File: src/rtl/spram_fifo_stg.sv
// Synchronous FIFO on a single-port RAM. A one-entry write-staging register lets a write
// overlap a RAM read. The staged entry is flushed to the RAM on the next cycle with no read.
module spram_fifo_stg #(
    parameter int unsigned DATA_WIDTH    = 8,
    parameter int unsigned FIFO_DEPTH    = 32,
    parameter int unsigned ADDR_WIDTH    = $clog2(FIFO_DEPTH),
    parameter int unsigned AFULL_THRESH  = FIFO_DEPTH - 4,
    parameter int unsigned AEMPTY_THRESH = 4
) (
    input  logic                  clk,
    input  logic                  rst,
    input  logic                  wen,
    input  logic [DATA_WIDTH-1:0] wdata,
    output logic                  wready,
    output logic                  full,
    output logic                  almost_full,
    input  logic                  ren,
    output logic [DATA_WIDTH-1:0] rdata,
    output logic                  rvalid,
    output logic                  empty,
    output logic                  almost_empty,
    output logic [ADDR_WIDTH:0]   count,
    output logic                  wr_err,
    output logic                  rd_err
);

    localparam int unsigned CntW = ADDR_WIDTH + 1;
    localparam int unsigned DepthI = FIFO_DEPTH;
    localparam int unsigned AfullI = AFULL_THRESH;
    localparam int unsigned AemptyI = AEMPTY_THRESH;
    localparam logic [CntW-1:0] DepthC = DepthI[CntW-1:0];
    localparam logic [CntW-1:0] AfullC = AfullI[CntW-1:0];
    localparam logic [CntW-1:0] AemptyC = AemptyI[CntW-1:0];

    logic [DATA_WIDTH-1:0] mem [FIFO_DEPTH];

    logic [ADDR_WIDTH-1:0] wr_ptr_q, wr_ptr_d;
    logic [ADDR_WIDTH-1:0] rd_ptr_q, rd_ptr_d;
    logic [CntW-1:0]       count_q, count_d;
    logic                  stage_valid_q, stage_valid_d;
    logic [DATA_WIDTH-1:0] stage_data_q, stage_data_d;
    logic [ADDR_WIDTH-1:0] stage_addr_q, stage_addr_d;
    logic                  rvalid_q;
    logic [DATA_WIDTH-1:0] rdata_q;

    logic                  rd_acc, wr_acc, ram_empty;
    logic                  ram_we, ram_re, bypass;
    logic [ADDR_WIDTH-1:0] ram_addr;
    logic [DATA_WIDTH-1:0] ram_wdata;

    assign empty        = (count_q == '0);
    assign full         = (count_q == DepthC);
    assign almost_full  = (count_q >= AfullC);
    assign almost_empty = (count_q <= AemptyC);
    assign count        = count_q;
    assign rvalid       = rvalid_q;
    assign rdata        = rdata_q;

    assign rd_acc    = ren && !empty;
    assign wready    = !full && !(stage_valid_q && rd_acc);
    assign wr_acc    = wen && wready;
    assign wr_err    = wen && !wready;
    assign rd_err    = ren && empty;
    // No RAM-resident entries: everything held (if anything) sits in staging.
    assign ram_empty = (count_q == {{ADDR_WIDTH{1'b0}}, stage_valid_q});

    always_comb begin
        ram_we        = 1'b0;
        ram_re        = 1'b0;
        bypass        = 1'b0;
        ram_addr      = rd_ptr_q;
        ram_wdata     = wdata;
        stage_valid_d = stage_valid_q;
        stage_data_d  = stage_data_q;
        stage_addr_d  = stage_addr_q;

        if (rd_acc && !ram_empty) begin
            ram_re = 1'b1;
            if (wr_acc) begin
                stage_valid_d = 1'b1;
                stage_data_d  = wdata;
                stage_addr_d  = wr_ptr_q;
            end
        end else if (rd_acc) begin
            bypass        = 1'b1;
            stage_valid_d = 1'b0;
            if (wr_acc) begin
                ram_we   = 1'b1;
                ram_addr = wr_ptr_q;
            end
        end else if (stage_valid_q) begin
            ram_we    = 1'b1;
            ram_addr  = stage_addr_q;
            ram_wdata = stage_data_q;
            if (wr_acc) begin
                stage_data_d = wdata;
                stage_addr_d = wr_ptr_q;
            end else begin
                stage_valid_d = 1'b0;
            end
        end else if (wr_acc) begin
            ram_we   = 1'b1;
            ram_addr = wr_ptr_q;
        end
    end

    always_comb begin
        wr_ptr_d = wr_acc ? wr_ptr_q + ADDR_WIDTH'(1) : wr_ptr_q;
        rd_ptr_d = rd_acc ? rd_ptr_q + ADDR_WIDTH'(1) : rd_ptr_q;
        count_d  = count_q;
        if (wr_acc && !rd_acc) begin
            count_d = count_q + CntW'(1);
        end else if (rd_acc && !wr_acc) begin
            count_d = count_q - CntW'(1);
        end
    end

    always_ff @(posedge clk) begin
        if (rst) begin
            wr_ptr_q      <= '0;
            rd_ptr_q      <= '0;
            count_q       <= '0;
            stage_valid_q <= 1'b0;
            rvalid_q      <= 1'b0;
            rdata_q       <= '0;
        end else begin
            wr_ptr_q      <= wr_ptr_d;
            rd_ptr_q      <= rd_ptr_d;
            count_q       <= count_d;
            stage_valid_q <= stage_valid_d;
            rvalid_q      <= rd_acc;
            if (ram_re) begin
                rdata_q <= mem[ram_addr];
            end else if (bypass) begin
                rdata_q <= stage_data_q;
            end
        end
    end

    always_ff @(posedge clk) begin
        stage_data_q <= stage_data_d;
        stage_addr_q <= stage_addr_d;
        if (ram_we) begin
            mem[ram_addr] <= ram_wdata;
        end
    end

    always_ff @(posedge clk) begin
        if (!rst) begin
            assert (!(ram_we && ram_re));
        end
    end

endmodule

File: config.mk
export PLATFORM = asap7
export DESIGN_NAME = spram_fifo_stg
export DESIGN_NICKNAME = d
export VERILOG_FILES = /design/src/rtl/spram_fifo_stg.sv
export SDC_FILE = /design/constraint.sdc
export NUM_CORES = 1
export LEC_CHECK = 0
export ABC_AREA = 1
export BUFFER_PORTS_ARGS = -buffer_cell BUFx4_ASAP7_75t_R
export CORE_MARGIN = 1.2
export CORE_UTILIZATION = 46
export CORNER = TC
export CTS_CLUSTER_DIAMETER = 25
export DETAILED_ROUTE_END_ITERATION = 10
export GPL_TIMING_DRIVEN = 0
export PLACE_DENSITY_LB_ADDON = 0.08
export SETUP_SLACK_MARGIN = 20.0
export SLEW_MARGIN = 10
export SYNTH_ARGS = -nofsm -noshare
export SYNTH_HDL_FRONTEND = slang
export SYNTH_SLANG_ARGS = --single-unit
File: constraint.sdc
# times in ps, capacitances in fF
create_clock -name clk -period 532 [get_ports clk]
set_input_delay 26.6 -clock clk [delete_from_list [all_inputs] [get_ports clk]]
set_output_delay 26.6 -clock clk [all_outputs]
set_load 2 [all_outputs]
==> flow_summary.ini, run 1 <==
[die]
die_x_um = 24.9
initial_utilization_pct = 47.0
fp.dieArea_um2 = 622
placementRows = 82
dieHeight_um = 24.9
ios = 34
core_area_um2 = 497

[layout]
final_nets = 1879
fillCellCount = 2705
area_growth_pct = 9.78
diodes = 0
drive_gt1_share_pct = 19.5

[timing]
setup_viol = 0
holdWs_ps = 4.07
worst_pin_slew_ps = 129
finalHoldViolations = 0
slew_headroom_pct = 59.7
drv_slew = 0
fin_crit_sh_pct = 93.5
max_freq_ghz = 2.01
fin_crit_ps = 498
rsz0062_at_grt = yes
clock_skew_ps = 10.3

[drt]
drtAntennaViolNets = 0
firstDrtPassIters = 4
wl_per_cell_um = 3.25
via_count = 17000
drt-initial-drc-count = 268
vias_per_cell = 8.35
routed_wl_mm = 6.64
drc = 0

[cts]
clock_path_buffers = 3
cts_tree = done
htreeDepth = 1
clk_latency_ps = 93
cts.sinks = 295
clk_pin_slew_ps = 18
cts_buffers = 19
cts_root_buf = BUFx8

[synth]
yosys_warnings = 1
async_flop_share_pct = 0
synth_cell_types = 37
netlist.area_leader.share_pct = 36.8
synth_most_common_cell = AO21x1
synthTopCellsByCount = AO21x1 (324), OAI21x1 (318), DFFHQNx1 (295)
synth_comb_area_leader = compound AO/OA/AOI/OAI gates
ys_seq_area_share_pct = 36.8
synth_compound_area_share_pct = 37.0
synth-simple-area-share_pct = 18.2
syn-instance-count = 1755
synthTopCellsByArea = DFFHQNx1 (37%), OAI21x1 (16%), AO21x1 (12%)
avgSynthCellArea_um2 = 0.133
synth_nets = 1770
synth_fa_ha_area_share_pct = 0.262
ys_ff_latch = 295
synth-xor-area-share_pct = 0.0686
syn_area_um2 = 234
yosysTopAreaCell = DFFHQNx1
synthFlopType = DFFHQNx1

[power]
cellPowerDensity_mw_per_mm2 = 12500
max-vdd-ir-drop_v = 0.00397
total_power_mw = 3.19
p_leak_nw = 234

[place]
hpwl_mm = 4.67
place.gp.congestion = 0.593
port_buffers = 33

[global_routing]
overflow = 0
grt_usage_pct = 12.7
grt_max_degree = 24
grt_pass1_wl_mm = 9.48
grt_pass1_vias = 14800

[setup_path]
rr_endpoint = mem[31][4]
cp_max_fo = 10
r2r_start = count[1]
setup.worst_path.end_class = register
critPathLaunchType = register
cp_slowest_cell = DFFHQNx1
worstPathCellList = NAND2x2, NOR2x2, AOI21x1, BUFx3, NOR2x2, INVx2, OAI21x1, AOI21x1, BUFx2, AND2x2, BUFx3, BUFx2, AO21x1, OAI21x1
worstPathRequired_ps = 613
crit_family = buffers and inverters
timing.critical_path.buf_inv = 5
arrival_ps = 578
r2r_cells = 14
worstSetupPathType = reg -> reg
reg2reg_slack_ps = 34
cpPeakStageDelay_ps = 66

[min_path]
whs_endpoint = stage_data_q[7]
min_path_type = in -> reg
min_path_cells = 4
min_from = wdata[7]

[job]
drv_cap = 0

[run_status]
status = completed
==> cell usage in the layout (no fill, tap or decap), drive strengths merged <==
master,n
AO21,326
AOI211,22
XOR2,1
AND2,14
OR3,2
NAND3,22
NOR2,176
OA21,15
FA,3
DFFHQN,295
AOI21,128
OA22,1
AOI22,2
OAI22,1
BUF,272
AND3,20
OR4,1
NOR3,54
NAND2,104
OAI21,318
INV,100
==> per-stage QoR <==
stage	cell area, um2	cells	utilization [%]	setup WS (ps)	TNS, ps
6_report	256	2041	51.6	34.3	0
3_5_place_dp	242	1952	48.6	-52.8	-3805
2_1_floorplan	234	1755	-	35.2	0
3_3_place_gp	242	1952	48.6	-53.8	-3782
4_1_cts	254	2023	51.1	20.9	0
5_1_grt	256	2041	51.6	19.9	0
==> power by group <==
part	switching (mW)	internal (mW)
clock	0.253	0.324
combinational	1.00	0.600
sequential	0.0937	0.921
total	1.35	1.85
==> worst reg2reg max path, stage delays in order (launching register included) <==
cell and delay, ps:
DFFHQNx1 66, NAND2x2 24, NOR2x2 19, AOI21x1 19, BUFx3 33, NOR2x2 29, INVx2 21, OAI21x1 17
AOI21x1 23, BUFx2 50, AND2x2 43, BUFx3 42, BUFx2 57, AO21x1 33, OAI21x1 12
==> final cells by class <==
type	instances	area, um2	share of cell area, %
multi-input cells	1210	131	50.9
flip-flops and latches	295	86.1	33.6
plain buffers	154	13.9	5.42
clock buffers	31	8.15	3.18
repair buffers	87	7.99	3.12
well taps	164	4.78	1.86
inverters	97	4.74	1.85
clock inverters	3	0.350	0.136
==> routing by layer <==
metal / part of all wire, % / up-vias / global-route usage (%) / routed length, um
M4: 9.6 / 89 / 2.58 / 635
M5: 1.3 / 2 / 1.32 / 84
M1: - / 6168 / - / -
M3: 50 / 965 / 26.8 / 3320
M6: 0 / 0 / 0 / 0
M2: 39 / 9823 / 30.4 / 2600
M7: 0 / - / 0 / 0
==> state kept, by name, summed over array words and instances, names as in the netlist <==
register / count
count: 6
mem: 256
rd_ptr_q: 5
rdata: 8
rvalid: 1
stage_addr_q: 5
stage_data_q: 8
stage_valid_q: 1
wr_ptr_q: 5
==> logic make-up after synthesis <==
| group | count (synthesis) |
|---|---|
| adder cells (fa/ha/maj) | 3 |
| XOR/XNOR | 1 |
| buffers and inverters | 251 |
| AND/OR/NAND/NOR | 392 |
| AO/OA/AOI/OAI | 813 |
| flip-flops | 295 |
==> worst max path at each step <==
stage	startpoint	to	depth (start not counted)
floorplan	count[2]	mem[14][6]	15
global placement	count[3]	mem[1][7]	15
detailed placement	count[2]	mem[13][6]	15
CTS	count[5]	rdata[6]	18
global route	count[2]	rdata[2]	16
finish	count[1]	mem[31][4]	14
==> timing repair <==
action	CTS	global route
gates cloned	1	0
hold endpoints to repair	23	1
resized for setup	36	22
setup endpoints to repair	255	162
setup buffers	10	17
pin swaps	8	3
hold buffers	26	1
No activity file was read; power rests on OpenSTA's default activity.
==> inputs of run 2 (changes only) <==
--- a/config.mk
+++ b/config.mk
@@ -6,12 +6,12 @@
 export NUM_CORES = 1
 export LEC_CHECK = 0
 export ABC_AREA = 1
-export BUFFER_PORTS_ARGS = -buffer_cell BUFx4_ASAP7_75t_R
 export CORE_MARGIN = 1.2
 export CORE_UTILIZATION = 46
 export CORNER = TC
 export CTS_CLUSTER_DIAMETER = 25
 export DETAILED_ROUTE_END_ITERATION = 10
+export DONT_BUFFER_PORTS = 1
 export GPL_TIMING_DRIVEN = 0
 export PLACE_DENSITY_LB_ADDON = 0.08
 export SETUP_SLACK_MARGIN = 20.0
==> constraint.sdc (replaced) <==
# times in ps, capacitances in fF
create_clock -name clk -period 470 [get_ports clk]
set_input_delay 23.5 -clock clk [delete_from_list [all_inputs] [get_ports clk]]
set_output_delay 23.5 -clock clk [all_outputs]
set_load 2 [all_outputs]
==> flow_summary.ini, run 2 (synthesis gave the netlist of run 1 again) <==
[global_routing]
grt_pass1_vias = 15500
overflow = 0
grt_pass1_wl_mm = 10.1
grt_usage_pct = 13.6
grt_max_degree = 23

[layout]
final_nets = 2032
drive_gt1_share_pct = 26.3
diodes = 0
largest_reg_flops = 256
final_cell_mix = AO21x1 (324), OAI21x1 (318), DFFHQNx1 (293)
top_register = mem
layout_commonest_cell = AO21x1
area_growth_pct = 22.0

[timing]
fin_crit_sh_pct = 105
worst_pin_slew_ps = 164
holdWs_ps = 5.00
slew_headroom_pct = 48.6
finalHoldViolations = 0
tns_ps = -881
drv_slew = 0
clock_skew_ps = 10.0
max_freq_ghz = 2.03
timing.final.ws_setup_ps = -22.6
rsz0062_at_grt = yes
fin_crit_ps = 493
setup_viol = 118

[place]
place.gp.congestion = 0.592
hpwl_mm = 4.68
port_buffers = 0

[drt]
routed_wl_mm = 7.27
drc = 0
drt-initial-drc-count = 289
drtAntennaViolNets = 0
m2Wirelength_mm = 2.73
via_count = 18100
firstDrtPassIters = 4
route.m4.wl_um = 820
vias_per_cell = 8.24
wl_m3_mm = 3.53
wl_per_cell_um = 3.31

[cts]
cts.sinks = 295
cts_tree = done
cts_root_buf = BUFx8
cts_buffers = 19
clk_pin_slew_ps = 17
htreeDepth = 1
clk_latency_ps = 92
clock_path_buffers = 3

[setup_path]
worstSetupPathType = reg -> reg
cp_max_fo = 8
setup.worst_path.end_class = register
arrival_ps = 566
worstPathRequired_ps = 543
critPathLaunchType = register

[die]
dieHeight_um = 24.9
initial_utilization_pct = 47.0
core_area_um2 = 497
fp.dieArea_um2 = 622
die_x_um = 24.9
placementRows = 82
ios = 34

[job]
drv_cap = 0

[min_path]
min_path_type = in -> reg

[power]
max-vdd-ir-drop_v = 0.00581
p_leak_nw = 304
cellPowerDensity_mw_per_mm2 = 13700

[run_status]
violations = negative setup slack
status = complete, but fails checks
## run 2: changes by cell type in the layout (fill, tap and decap cells not counted), sizes merged
cell	delta
INV	+2
NOR2	+1
CKINVDC	+1
BUF	+145
NAND2	+3
## run 2: timing repair
item,in CTS,in global routing
pin swaps,105,87
resized for setup,239,79
setup buffers,103,51
endpoints found under the setup margin,267,265
endpoints found under the hold margin,44,0
gates cloned,31,11
hold buffers,45,0
## run 2: final timing paths
check	start	endpoint	slack (ps)	cells past startpoint
setup / recovery	count[3]	rdata[5]	-23	19
hold / removal	wdata[0]	mem[15][0]	5	5
setup reg to reg	count[3]	rdata[5]	-23	19
hold reg to reg	stage_addr_q[0]	stage_addr_q[0]	53	1
## run 2: routing by layer
metal	share of wire (%)	track usage, %
M2	38	31.9
M3	49	28.0
M4	11	3.86
M5	2.5	2.30
M6	0.069	0
M7	0	0
## run 2: through the flow
| stage | power, mW | util, % | std cells | area, um2 | setup slack, ps |
|---|---|---|---|---|---|
| detailed placement | 2.89 | 48.6 | 1919 | 242 | -104 |
| global route | 3.99 | 57.3 | 2193 | 285 | -29.7 |
| finish | 3.90 | 57.3 | 2193 | 285 | -22.6 |
| floorplan | 2.60 | - | 1755 | 237 | -12.0 |
| global placement | 2.88 | 48.6 | 1919 | 242 | -102 |
| CTS | 3.75 | 55.3 | 2131 | 275 | -8.82 |
## run 2: area by class of cell
cell class,count,area (um2)
clock buffer,30,7.25
inverter,97,4.86
tap,164,4.78
buffer,154,22.7
sequential,295,86.1
clock inverter,3,0.554
fill,2579,212
timing repair buffer,233,26.3
multi-input combinational,1214,132
timing repair inverter,3,0.365
## run 2: report_power, final
group / total, mW / internal (mW) / switching (mW)
combinational: 2.14 / 0.908 / 1.23
clock: 0.605 / 0.321 / 0.284
sequential: 1.15 / 1.04 / 0.106
## run 2: worst max-delay path, cell delays in order, from the launching register on
cell	delay [ps]
DFFHQNx2	68
NAND2x2	23
NOR2x2	16
AND2x4	25
AOI21x1	40
NAND2x2	18
AOI21x1	19
BUFx6f	27
BUFx6f	20
NAND2x2	15
BUFx12f	25
BUFx6f	22
BUFx12f	17
AOI21x1	13
OAI21x1	13
AOI21x1	18
NOR2x1	22
NAND3x1	30
OAI21x1	17
AOI21x1	12
==> inputs of run 3 (changes only) <==
--- a/config.mk
+++ b/config.mk
@@ -13,7 +13,7 @@
 export DETAILED_ROUTE_END_ITERATION = 10
 export DONT_BUFFER_PORTS = 1
 export GPL_TIMING_DRIVEN = 0
-export PLACE_DENSITY_LB_ADDON = 0.08
+export PLACE_DENSITY = 0.67
 export SETUP_SLACK_MARGIN = 20.0
 export SLEW_MARGIN = 10
 export SYNTH_ARGS = -nofsm -noshare
==> constraint.sdc (replaced) <==
# times in ps, capacitances in fF
create_clock -name clk -period 630 [get_ports clk]
set_input_delay 31.5 -clock clk [delete_from_list [all_inputs] [get_ports clk]]
set_output_delay 31.5 -clock clk [all_outputs]
set_load 2 [all_outputs]
==> flow_summary.ini, run 3 (synthesis gave the netlist of run 1 again) <==
[cts]
cts.sinks = 295
clock_path_buffers = 3
clk_latency_ps = 91
cts_root_buf = BUFx8
cts_buffers = 18
htreeDepth = 1
postCtsSetupBuffers = 0
clk_pin_slew_ps = 17
cts_tree = done

[die]
placementRows = 82
ios = 34
fp.dieArea_um2 = 622
core_area_um2 = 497
die_x_um = 24.9
initial_utilization_pct = 47.0
dieHeight_um = 24.9

[drt]
drtAntennaViolNets = 0
routed_wl_mm = 6.28
wl_per_cell_um = 3.15
drt-initial-drc-count = 299
drc = 0
vias_per_cell = 8.44
firstDrtPassIters = 4
via_count = 16800

[power]
p_leak_nw = 220
max-vdd-ir-drop_v = 0.00363
cellPowerDensity_mw_per_mm2 = 10400

[setup_path]
cp_slowest_cell = DFFHQNx1
crit_family = simple AND/OR/NAND/NOR gates
cp_max_fo = 10
worstSetupPathType = reg -> reg
worstPathRequired_ps = 703
cp.depth = 19
worstPathCellList = NAND2x2, NOR2x2, AOI21x1, BUFx3, NOR2x1, INVx1, OAI21x1, INVx1, NAND2x1, NAND2x1, BUFx2, BUFx3, NOR2x1, OAI21x1, AOI21x1, NOR2x1, NAND3x1, OAI21x1, AOI21x1
timing.critical_path.buf_inv = 5
setup.worst_path.end_class = register
arrival_ps = 656
r2r_cells = 19
cpPeakStageDelay_ps = 77
critPathLaunchType = register

[place]
hpwl_mm = 4.50
port_buffers = 0
place.gp.congestion = 0.587

[layout]
area_growth_pct = 6.60
diodes = 0
final_nets = 1830
final_cell_mix = AO21x1 (324), OAI21x1 (318), DFFHQNx1 (295)
layout_commonest_cell = AO21x1
top_register = mem
largest_reg_flops = 256
fin_util_pct = 50.1
drive_gt1_share_pct = 16.9
fillCellCount = 2471

[global_routing]
grt_max_degree = 24
grt_pass1_vias = 14600
grt_usage_pct = 12.0
grt_pass1_wl_mm = 9.10
overflow = 0

[run_status]
status = completed

[timing]
rsz0062_at_grt = no
setup_viol = 0
worst_pin_slew_ps = 118
slew_headroom_pct = 63.1
finalHoldViolations = 0
tns_ps = 0
fin_crit_sh_pct = 92.6
max_freq_ghz = 1.71
clock_skew_ps = 10.4
drv_slew = 0
fin_crit_ps = 583

[min_path]
min_path_type = in -> reg
min_path_cells = 5

[job]
drv_cap = 0
[run 3: cell types whose count changed in the layout (fill, tap and decap cells not counted), moves of 3 or more]
cell,delta
BUFx12f,-51
BUFx2,+63
BUFx3,-80
BUFx4,-3
BUFx4f,-25
BUFx6f,-99
INVx5,-3
NAND2x1,+12
NAND2x2,-16
NOR2x1,+4
NOR2x2,-5
[run 3: path summary, 6_finish.rpt]
| check | slack [ps] | start | endpoint |
|---|---|---|---|
| setup / recovery | 47 | count[3] | rdata[3] |
| setup reg to reg | 47 | count[3] | rdata[3] |
| hold / removal | 5 | rst | rd_ptr_q[0] |
| hold reg to reg | 52 | stage_addr_q[0] | stage_addr_q[0] |
[run 3: timing repair]
item,CTS,global route
hold buffers,40,0
gates resized for setup,0,1
setup endpoints to repair,0,47
endpoints found under the hold margin,37,0
[run 3: tightest hold or removal path, stage by stage]
cell and delay [ps]:
BUFx2 13, BUFx2 21, BUFx2 20, AO21x1 14, NOR2x1 8
[run 3: cell type report]
type | instances | area, um2 | area share (%)
buffer | 154 | 13.0 | 5.20
sequential | 295 | 86.0 | 34.5
clock buffer | 30 | 7.48 | 3.00
tap | 164 | 4.78 | 1.92
inverter | 97 | 4.71 | 1.89
clock inverter | 2 | 0.175 | 0.0703
multi-input combinational | 1209 | 130 | 52.2
timing repair buffer | 40 | 2.92 | 1.17
[run 3: per-stage QoR]
stage                     power (mW)  setup slack (ps)  instances  area [um2]  hold WS, ps
after floorplan                 1.92               133       1755         234         39.7
after global placement          2.11              46.3       1919         238         40.2
after detailed placement        2.12              46.2       1919         238         40.5
after CTS                       2.57              32.4       1991         249        0.951
after global routing            2.65              33.2       1991         249         1.27
final                           2.58              46.7       1991         249         4.78
[run 3: report_power, final]
group | leakage [nW] | switching [mW] | internal (mW)
Sequential | 64.6 | 0.0834 | 0.777
Combinational | 143 | 0.817 | 0.450
Clock | 11.7 | 0.203 | 0.247
[run 3: layer usage]
layer	vias up	track usage (%)	share of wire [%]	routed length, um
M1	6070	-	-	-
M2	9504	28.9	38	2370
M3	1151	24.9	49	3080
M4	81	2.90	11	706
M5	0	1.53	1.9	118
M6	0	0	0	0
M7	-	0	0	0
